### src/rtl/prbs31_win_mon.sv
// Window error monitor: counts errors per WINDOW-bit block while locked and
// raises unlock_o on the bit that brings the block's error count to UNLOCK_ERRS.
module prbs31_win_mon #(
    parameter int UNLOCK_ERRS = 8,
    parameter int WINDOW      = 256
) (
    input  logic clk,
    input  logic rst_n,
    input  logic adv_i,
    input  logic err_i,
    output logic unlock_o
);

    localparam int            WW        = (WINDOW > 1) ? $clog2(WINDOW) : 1;
    localparam logic [WW-1:0] WIN_LAST  = WW'(WINDOW - 1);
    localparam logic [7:0]    ERR_LIMIT = 8'(UNLOCK_ERRS);

    logic [WW-1:0] win_cnt_q, win_cnt_d;
    logic [7:0]    win_err_q, win_err_d;
    logic [7:0]    err_sum;

    // win_err_q stays below ERR_LIMIT, so the 8-bit sum cannot overflow.
    always_comb begin
        win_cnt_d = win_cnt_q;
        win_err_d = win_err_q;
        unlock_o  = 1'b0;
        err_sum   = win_err_q + {7'd0, err_i};
        if (adv_i) begin
            if (err_sum == ERR_LIMIT) begin
                unlock_o  = 1'b1;
                win_cnt_d = '0;
                win_err_d = '0;
            end else begin
                win_cnt_d = win_cnt_q + WW'(1);
                win_err_d = (win_cnt_q == WIN_LAST) ? 8'd0 : err_sum;
            end
        end
    end

    always_ff @(posedge clk or posedge rst_n) begin
        if (rst_n) begin
            win_cnt_q <= '0;
            win_err_q <= '0;
        end else begin
            win_cnt_q <= win_cnt_d;
            win_err_q <= win_err_d;
        end
    end

endmodule

### config.mk
export PLATFORM = ihp-sg13g2
export DESIGN_NAME = prbs31_win_mon
export DESIGN_NICKNAME = d
export VERILOG_FILES = /design/src/rtl/prbs31_win_mon.sv
export SDC_FILE = /design/constraint.sdc
export NUM_CORES = 1
export LEC_CHECK = 0
export CORE_MARGIN = 20
export CORE_UTILIZATION = 40
export CTS_BUF_LIST = sg13g2_buf_16
export CTS_CLUSTER_SIZE = 5
export DETAILED_ROUTE_END_ITERATION = 7
export DONT_BUFFER_PORTS = 1
export GPL_ROUTABILITY_DRIVEN = 0
export PLACE_DENSITY_LB_ADDON = 0.08
export RECOVER_POWER = 25
export SLEW_MARGIN = 20
export SYNTH_ARGS = -nofsm -noshare
export SYNTH_HDL_FRONTEND = slang
export SYNTH_SLANG_ARGS = --single-unit
### constraint.sdc
create_clock -name clk -period 1.1 [get_ports clk]
set_input_delay 0 -clock clk [delete_from_list [all_inputs] [get_ports clk]]
set_output_delay 0 -clock clk [all_outputs]
set_load 0.01 [all_outputs]
==> results.toml, run 1 <==
[setup_path]
max_stage_delay_ns = 0.22
r2r_setup_slack_ns = 0.06
rr_endpoint = "win_cnt_q[1]"
crit_chain = "and4_1 -> mux2_2 -> and3_2 -> buf_2 -> nor3_2"
endpoint_kind = "flop"
slowest_stage = "dfrbpq_1"
cp_num_cells = 5
timing.rr.start = "win_err_q[1]"
cp.required_ns = 1.11
cp-start-kind = "flop"
path_max_fanout = 6
cpLargestDelayFamily = "simple AND/OR/NAND/NOR gates"
worst-path-buf-inv = 1
rr_worst_depth = 5
cp.arrival_ns = 1.05
criticalPathCategory = "reg2reg"

[detailed_routing]
drt_iter0_drc = 29
drt_pass1_iterations = 4
drc = 0
wirelength_mm = 2.782
antenna_left = 0
vias_per_cell = 6.699
num_vias = 824
routedWlPerCell_um = 22.62

[power_and_ir_drop]
leakage_uw = 0.1313
peakVddDrop_mv = 9.166
fin_total_pwr_uw = 2363
power_density_nw_per_um2 = 1147

[die]
io_pins = 5
start_util_pct = 43.89
coreArea_um2 = 3948
die_h_um = 105.8
rows = 16
taps = 0
die-area_um2 = 11200
die_x_um = 105.8

[synth]
synth_cell_types = 27
syn_inst = 102
synth.top_cell.area_share_pct = 45.24
synth_area_um2 = 1733
seq_area_frac_synth_pct = 45.24
yosysTopAreaCell = "dfrbpq_1"
synthFlopType = "dfrbpq_1"
synth_area_leaders = "dfrbpq_1 (45%), o21ai_1 (6.3%), nor4_2 (5.0%), and3_1 (4.4%), and4_1 (4.2%)"
synth_warnings = 1
ys_ff_latch = 16
syn_area_per_cell_um2 = 16.99
syn_nets = 106

[placed_design]
dpl.hpwl_mm = 2.090
placed_cell_area_um2 = 1794
portBuffers = 0

[hold_path]
hold_path.startpoint = "adv_i"
whs_endpoint = "win_cnt_q[6]"
worst_hold_path_type = "in2reg"
whs_path_depth = 2

[timing]
rsz0062_at_grt = "false"
fin_crit_sh_pct = 94.18
clock.fmax_mhz = 965.2
finalCriticalPeriod_ns = 1.036
setup_violations = 0
finClkSkew_ns = 0.0006493
relSlewSlack_pct = 91.27
tightestPinTransition_ns = 0.2188
drv_fanout = 0
setup_tns_ns = 0
slew_viol_final = 0
hold_viol = 0

[final_layout]
regArea_um2 = 783.8
drive_gt1_share_pct = 12.20
final_nets = 129
multi_input_area_um2 = 872.7
syn_to_final_growth_pct = 18.95
final_util_pct = 52.21
layout_common_cells = "buf_1 (18), dfrbpq_1 (16), o21ai_1 (12)"
n_antenna_cell = 0
n_fill_cell = 224
stdcell_area_um2 = 2061
layout_commonest_cell = "buf_1"

[outcome]
outcome = "finished clean"

[grt]
gr-total-overflow = 0
grt_use_total_pct = 3.833
grt_max_degree = 16
grt_pass1_vias = 816
grt_pass1_wl_mm = 4.672
antenna_found_initial = 0

[cts]
path_clk_slew_ns = 0.02
ctsLongestPathBuffers = 2
cts_buffers = 5
clk_latency_ns = 0.13
cts_tree = "built"
cts_sinks = 16
ctsHtreeMaxLevel = 2
cts_root_buf = "buf_16"

[run]
maxCapViolations = 0
-- worst max-delay path by stage --
stage,startpoint,endpoint,slack [ns]
2_1_floorplan,win_err_q[2],win_cnt_q[4],0.13
3_3_place_gp,win_err_q[2],win_cnt_q[6],0.02
3_5_place_dp,win_err_q[2],win_cnt_q[6],0.004
4_1_cts,win_err_q[2],win_cnt_q[1],0.04
5_1_grt,win_err_q[1],win_cnt_q[1],0.008
6_report,win_err_q[1],win_cnt_q[1],0.06
-- Yosys cell counts (all sizes together) (4+ instances only) --
| master | count |
|---|---|
| inv | 4 |
| a22oi | 4 |
| and4 | 5 |
| nor4 | 6 |
| a21oi | 5 |
| buf | 4 |
| nand2 | 8 |
| o21ai | 12 |
| and3 | 6 |
| dfrbpq | 16 |
| nor2 | 9 |
| nor3 | 4 |
| a21o | 4 |
-- logic make-up after synthesis --
family / Yosys count / share of synthesized area (%)
AND/OR/NAND/NOR: 48 / 31.10
AO/OA/AOI/OAI: 25 / 14.34
flip-flops: 16 / 45.24
buffers and inverters: 8 / 4.398
XOR/XNOR: 2 / 1.676
multiplexers: 3 / 3.246
-- flip-flops by register name (all words and copies together), names as in the netlist --
signal,flops
win_cnt_q,8
win_err_q,8
-- power breakdown --
group | switching, µW | internal, µW
registers | 106 | 1020
logic | 192 | 179
clock network | 203 | 660
total | 501 | 1860
-- metal layers --
layer / wire length [µm] / track usage [%] / part of all wire, % / vias up
Metal1: - / - / - / 439
Metal2: 1466 / 9.756 / 53 / 373
Metal3: 1283 / 6.050 / 46 / 12
Metal4: 32 / 0 / 1.2 / 0
Metal5: 0 / 0 / 0 / -
-- stage by stage --
step	cells	setup slack (ns)	hold WS (ns)
2_1_floorplan	102	0.1285	0.1051
3_3_place_gp	114	0.02307	0.1114
3_5_place_dp	114	0.004035	0.1182
4_1_cts	123	0.03703	0.008200
5_1_grt	123	0.008107	0.01134
6_report	123	0.06399	0.005833
-- worst reg2reg max path, stage by stage, from the launching register on --
cell and delay (ns):
dfrbpq_1 0.22, and4_1 0.22, mux2_2 0.15, and3_2 0.18
buf_2 0.11, nor3_2 0.04
-- area by class of cell --
cell class	instances	area share [%]
Clock buffer	5	11.00
Inverter	4	1.056
Multi-Input combinational cell	78	42.34
Sequential cell	16	38.03
Timing Repair Buffer	20	7.570
-- timing repair --
item / in CTS / in global routing
setup buffers: 3 / 0
endpoints found under the setup margin: 4 / 2
resized for setup: 1 / 0
cloned: 0 / 0
pin swaps: 1 / 1
hold buffers: 1 / 0
endpoints found under the hold margin: 1 / 0
Power figures use the tool's default switching activity.
==> run 2: changes to the inputs <==
Settings changed: ABC_AREA set to 1.
==> run 2 against run 1 <==
  * The flow now finishes with violations (negative setup slack)
  * Register-to-register slack got worse by 0.17 ns
  * Global-route usage up 0.20 points
  * Clock-buffer cell count did not move
  * Combinational power is 29% higher
  * Hold slack better by 0.010 ns
  * Die area is 4.9% lower
  * Synthesized area fell by 7.9%
  * Synthesized cell count grew 5.9%
  * Core utilization up 4.9 points
  * Worst setup slack worse by 0.17 ns
  * Routed wire length is 2.2% higher
  * Largest cell class is now sequential cells
==> results.toml, run 2 <==
[synth]
synth_cell_types = 18
syn_nets = 112
syn_area_per_cell_um2 = 14.78
ys_ff_latch = 16
synth_warnings = 1
yosysTopAreaCell = "dfrbpq_1"
seq_area_frac_synth_pct = 49.09
syn_inst = 108
synth_area_leaders = "dfrbpq_1 (49%), nand2_1 (9.5%), nor2b_1 (7.4%), xnor2_1 (5.5%), inv_1 (4.1%)"
synth.top_cell.area_share_pct = 49.09
yosysMostFrequentCell = "nand2_1"
synthFlopType = "dfrbpq_1"
yosys-top-cells-count = "nand2_1 (21), dfrbpq_1 (16), nor2b_1 (13)"
synth_area_um2 = 1597

[timing]
slew_viol_final = 0
drv_fanout = 0
relSlewSlack_pct = 91.85
finalCriticalPeriod_ns = 1.210
setup_slack_ns = -0.1100
rsz0062_at_grt = "true"
tightestPinTransition_ns = 0.2044
hold_ws_ns = 0.01594
clock.fmax_mhz = 826.4
finClkSkew_ns = 0.002141
hold_viol = 0
setup_violations = 11
fin_crit_sh_pct = 110.0

[die]
die_h_um = 103.2
die-area_um2 = 10650
coreArea_um2 = 3803
io_pins = 5
die_x_um = 103.2
taps = 0
start_util_pct = 41.98
rows = 16

[detailed_routing]
wirelength_mm = 2.843
drt_iter0_drc = 27
wirelength_metal2_mm = 1.745
wl_metal4_um = 23
routedWlPerCell_um = 18.83
drc = 0
drt_pass1_iterations = 3
route.metal3.wl_mm = 1.074
num_vias = 796
antenna_left = 0
vias_per_cell = 5.272

[setup_path]
cp.arrival_ns = 1.23
cp.required_ns = 1.12
path_max_fanout = 8
cp-start-kind = "flop"
criticalPathCategory = "reg2reg"
cpLargestDelayFamily = "simple AND/OR/NAND/NOR gates"
max_stage_delay_ns = 0.19
worst-path-buf-inv = 4
endpoint_kind = "flop"
slowest_stage = "dfrbpq_2"
crit_chain = "nand3_1 -> buf_4 -> nor3_2 -> nand3_1 -> buf_2 -> nand2_2 -> nand2_2 -> nor3_2 -> buf_8 -> buf_1 -> nor2b_1"

[cts]
cts_buffers = 5
cts_tree = "built"
path_clk_slew_ns = 0.02
cts_root_buf = "buf_16"
clk_latency_ns = 0.13
cts_sinks = 16
ctsLongestPathBuffers = 2
ctsHtreeMaxLevel = 2

[grt]
grt_pass1_vias = 791
gr-total-overflow = 0
grt_max_degree = 9
grt.busiest_layer = "Metal2"
grt.metal4_usage_pct = 0
grt_use_total_pct = 4.030
grt_pass1_wl_mm = 4.608
grtUsagemetal2_pct = 11.91
gr-usage-metal3_pct = 5.158
antenna_found_initial = 0

[placed_design]
portBuffers = 0
dpl.hpwl_mm = 1.851

[final_layout]
final_nets = 154
layout_commonest_cell = "buf_1"
layout_common_cells = "buf_1 (31), nand2_1 (18), inv_1 (15)"
largestRegisters = "win_cnt_q (8), win_err_q (8)"
syn_to_final_growth_pct = 36.02
drive_gt1_share_pct = 13.91
n_antenna_cell = 0
final_util_pct = 57.11

[power_and_ir_drop]
power_density_nw_per_um2 = 1148
peakVddDrop_mv = 7.759
leakage_uw = 0.1136

[run]
maxCapViolations = 0

[hold_path]
worst_hold_path_type = "in2reg"

[outcome]
violations = "negative setup slack"
outcome = "finished with violations"
[run 2: cell count changes in the layout (fill, tap and decap cells not counted), sizes merged, moves of 5 or more]
cell   change
nor2b     +13
and4       -5
and3       -5
nand3      +5
nor4       -6
inv       +12
o21ai      -6
buf       +16
xnor2      +5
nand2     +14
[run 2: area by class of cell]
| type | count | area [µm²] |
|---|---|---|
| Timing Repair Buffer | 36 | 312.1 |
| Multi-Input combinational cell | 78 | 756.6 |
| Inverter | 13 | 72.58 |
| Sequential cell | 16 | 787.5 |
| Clock buffer | 5 | 226.8 |
| Clock inverter | 3 | 16.33 |
| Fill cell | 226 | 1631 |
[run 2: what timing repair did]
| item | CTS | global route |
|---|---|---|
| setup endpoints to repair | 9 | 14 |
| resized for setup | 5 | 5 |
| hold buffers | 1 | 0 |
| endpoints found under the hold margin | 1 | 0 |
| pin swaps | 6 | 6 |
| setup buffers | 13 | 6 |
[run 2: layer usage]
metal	part of all wire, %	vias up
Metal4	0.81	0
Metal5	0	-
Metal3	38	6
Metal1	-	442
Metal2	61	348
[run 2: cell families after synthesis]
kind of cell,synth area share (%)
AOI/OAI and AO/OA,6.250
xor gates and xnor gates,8.182
buffers and inverters,5.114
DFF,49.09
and+or+nand+nor,31.36
[run 2: report_power, final]
group	internal, µW	switching [µW]
logic	264	215
clock network	668	218
registers	1050	76.4
total	1980	510
[run 2: metrics by stage]
| step | total power (µW) | setup TNS, ns | worst slack, ns | cells | area, µm² |
|---|---|---|---|---|---|
| 4_1_cts | 2491 | -0.7266 | -0.1121 | 146 | 2112 |
| 3_3_place_gp | 1523 | -0.2169 | -0.03407 | 124 | 1729 |
| 5_1_grt | 2605 | -1.799 | -0.1981 | 151 | 2172 |
| 3_5_place_dp | 1519 | -0.2255 | -0.03562 | 124 | 1729 |
| 2_1_floorplan | 1407 | -0.3455 | -0.04319 | 108 | 1598 |
| 6_report | 2494 | -0.6867 | -0.1100 | 151 | 2172 |
[run 2: path summary, 6_finish.rpt]
kind                               from            to  slack (ns)  depth (start not counted)
setup / recovery           win_err_q[0]  win_cnt_q[5]       -0.11                         11
hold / removal                    adv_i  win_cnt_q[0]        0.02                          2
setup reg to reg           win_err_q[0]  win_cnt_q[5]       -0.11                         11
hold reg to reg            win_err_q[5]  win_err_q[5]        0.30                          2
max in group asynchronous         rst_n  win_err_q[0]        0.76                          2
min in group asynchronous         rst_n  win_cnt_q[7]        0.06                          1
[run 2: worst register-to-register path, stage delays in order, from the launching register on]
cell	delay, ns
dfrbpq_2	0.19
nand3_1	0.09
buf_4	0.10
nor3_2	0.08
nand3_1	0.11
buf_2	0.11
nand2_2	0.04
nand2_2	0.05
nor3_2	0.11
buf_8	0.12
buf_1	0.07
nor2b_1	0.03
==> run 3: changes to the inputs <==
Settings changed: MAX_ROUTING_LAYER set to Metal4.
==> run 3 against run 2 <==
  * The flow still finishes with violations (negative setup slack)
  * First-iteration DRC count is 19% lower
  * Clock power hardly changed
  * Clock skew hardly changed
  * Sequential cell count stayed put
  * Critical path depth stayed put
  * Combinational power hardly changed
  * Sequential share of layout area stayed put
  * Fmax is 0.22% lower
  * Register-to-register slack hardly changed
  * Clock-buffer cell count stayed put
  * Non-clock buffer count stayed put
  * Total power hardly changed
  * Critical endpoint unchanged
==> results.toml, run 3 (synthesized netlist as in run 2, its figures left out) <==
[die]
start_util_pct = 41.98
die_h_um = 103.2
die_x_um = 103.2
taps = 0
coreArea_um2 = 3803
rows = 16
die-area_um2 = 10650
io_pins = 5

[grt]
grt_pass1_vias = 798
grt_max_degree = 9
antenna_found_initial = 0
gr-total-overflow = 0
grt_pass1_wl_mm = 4.615
grt_use_total_pct = 5.632

[setup_path]
criticalPathCategory = "reg2reg"
worstSetupStartpoint = "win_err_q[0]"
endpoint_kind = "flop"
cp.arrival_ns = 1.23
timing.rr.start = "win_err_q[0]"
cp-start-kind = "flop"
path_max_fanout = 8
rr_worst_depth = 11
cp.required_ns = 1.12

[cts]
ctsHtreeMaxLevel = 2
clk_latency_ns = 0.13
cts_tree = "built"
cts_buffers = 5
path_clk_slew_ns = 0.02
ctsLongestPathBuffers = 2
cts_root_buf = "buf_16"
cts_sinks = 16

[outcome]
violations = "negative setup slack"
outcome = "finished with violations"

[hold_path]
worst_hold_path_type = "in2reg"
hold_path.startpoint = "adv_i"
whs_path_depth = 2

[timing]
finClkSkew_ns = 0.002289
setup_violations = 11
drv_fanout = 0
relSlewSlack_pct = 91.86
hold_viol = 0
finalCriticalPeriod_ns = 1.213
slew_viol_final = 0
fin_crit_sh_pct = 110.2
rsz0062_at_grt = "true"
setup_slack_ns = -0.1127
clock.fmax_mhz = 824.6
tightestPinTransition_ns = 0.2041
setup_tns_ns = -0.7162

[detailed_routing]
wirelength_mm = 2.839
num_vias = 796
wl_metal4_um = 20
vias_per_cell = 5.272
antenna_left = 0
route.metal3.wl_mm = 1.071
wirelength_metal2_mm = 1.747
drt_pass1_iterations = 4
routedWlPerCell_um = 18.80
drc = 0
drt_iter0_drc = 22

[final_layout]
largestRegisters = "win_cnt_q (8), win_err_q (8)"
layout_commonest_cell = "buf_1"
n_antenna_cell = 0
drive_gt1_share_pct = 13.91
syn_to_final_growth_pct = 36.02
multi_input_area_um2 = 756.6
n_fill_cell = 226
final_nets = 154
regArea_um2 = 787.5
layout_common_cells = "buf_1 (31), nand2_1 (18), inv_1 (15)"
stdcell_count = 151

[power_and_ir_drop]
leakage_uw = 0.1136
peakVddDrop_mv = 7.751
fin_total_pwr_uw = 2496
power_density_nw_per_um2 = 1149

[placed_design]
portBuffers = 0
dp_cells = 124
place_ws_ns = -0.03562
dpl.hpwl_mm = 1.851

[run]
maxCapViolations = 0
==> run 3: cell counts in the layout (fill, tap and decap cells not counted) <==
Identical to the previous run, type by type.
==> run 3: worst paths after layout <==
| kind | to | slack (ns) |
|---|---|---|
| max | win_cnt_q[5] | -0.11 |
| min | win_cnt_q[0] | 0.02 |
| max reg2reg | win_cnt_q[5] | -0.11 |
| min reg2reg | win_err_q[5] | 0.30 |
| max in group asynchronous | win_err_q[0] | 0.76 |
| min in group asynchronous | win_cnt_q[7] | 0.06 |
==> run 3: power by group <==
part	internal, µW	switching [µW]
combinational	264	215
sequential	1050	77.5
clock	668	219
total	1980	512
==> run 3: critical path: stages, from the launching register on <==
cell	delay, ns
dfrbpq_2	0.19
nand3_1	0.09
buf_4	0.10
nor3_2	0.08
nand3_1	0.11
buf_2	0.11
nand2_2	0.04
nand2_2	0.05
nor3_2	0.11
buf_8	0.12
buf_1	0.07
nor2b_1	0.03
==> run 3: layer usage <==
layer / vias up / share of wire, % / GRT usage (%)
Metal1: 440 / - / -
Metal2: 348 / 62 / 11.91
Metal3: 8 / 38 / 5.158
Metal4: 0 / 0.70 / 0
Metal5: - / 0 / -
==> run 3: layout make-up <==
type | instances | area share [%]
Sequential cell | 16 | 36.26
Multi-Input combinational cell | 78 | 34.84
Timing Repair Buffer | 36 | 14.37
Clock buffer | 5 | 10.44
Inverter | 13 | 3.342
Clock inverter | 3 | 0.7519
==> run 3: repair_timing <==
action / CTS / global route
setup buffers: 13 / 6
hold buffers: 1 / 0
setup endpoints to repair: 9 / 14
pin swaps: 6 / 6
gates resized for setup: 5 / 5
hold endpoints to repair: 1 / 0
==> run 3: through the flow <==
stage	util (%)	hold WS, ns	cell area [µm²]
final	57.11	0.01589	2172
after global routing	57.11	0.02683	2172
after CTS	55.53	0.01694	2112
after detailed placement	45.47	0.1026	1729
after global placement	45.47	0.1115	1729
after floorplan	-	0.1739	1598
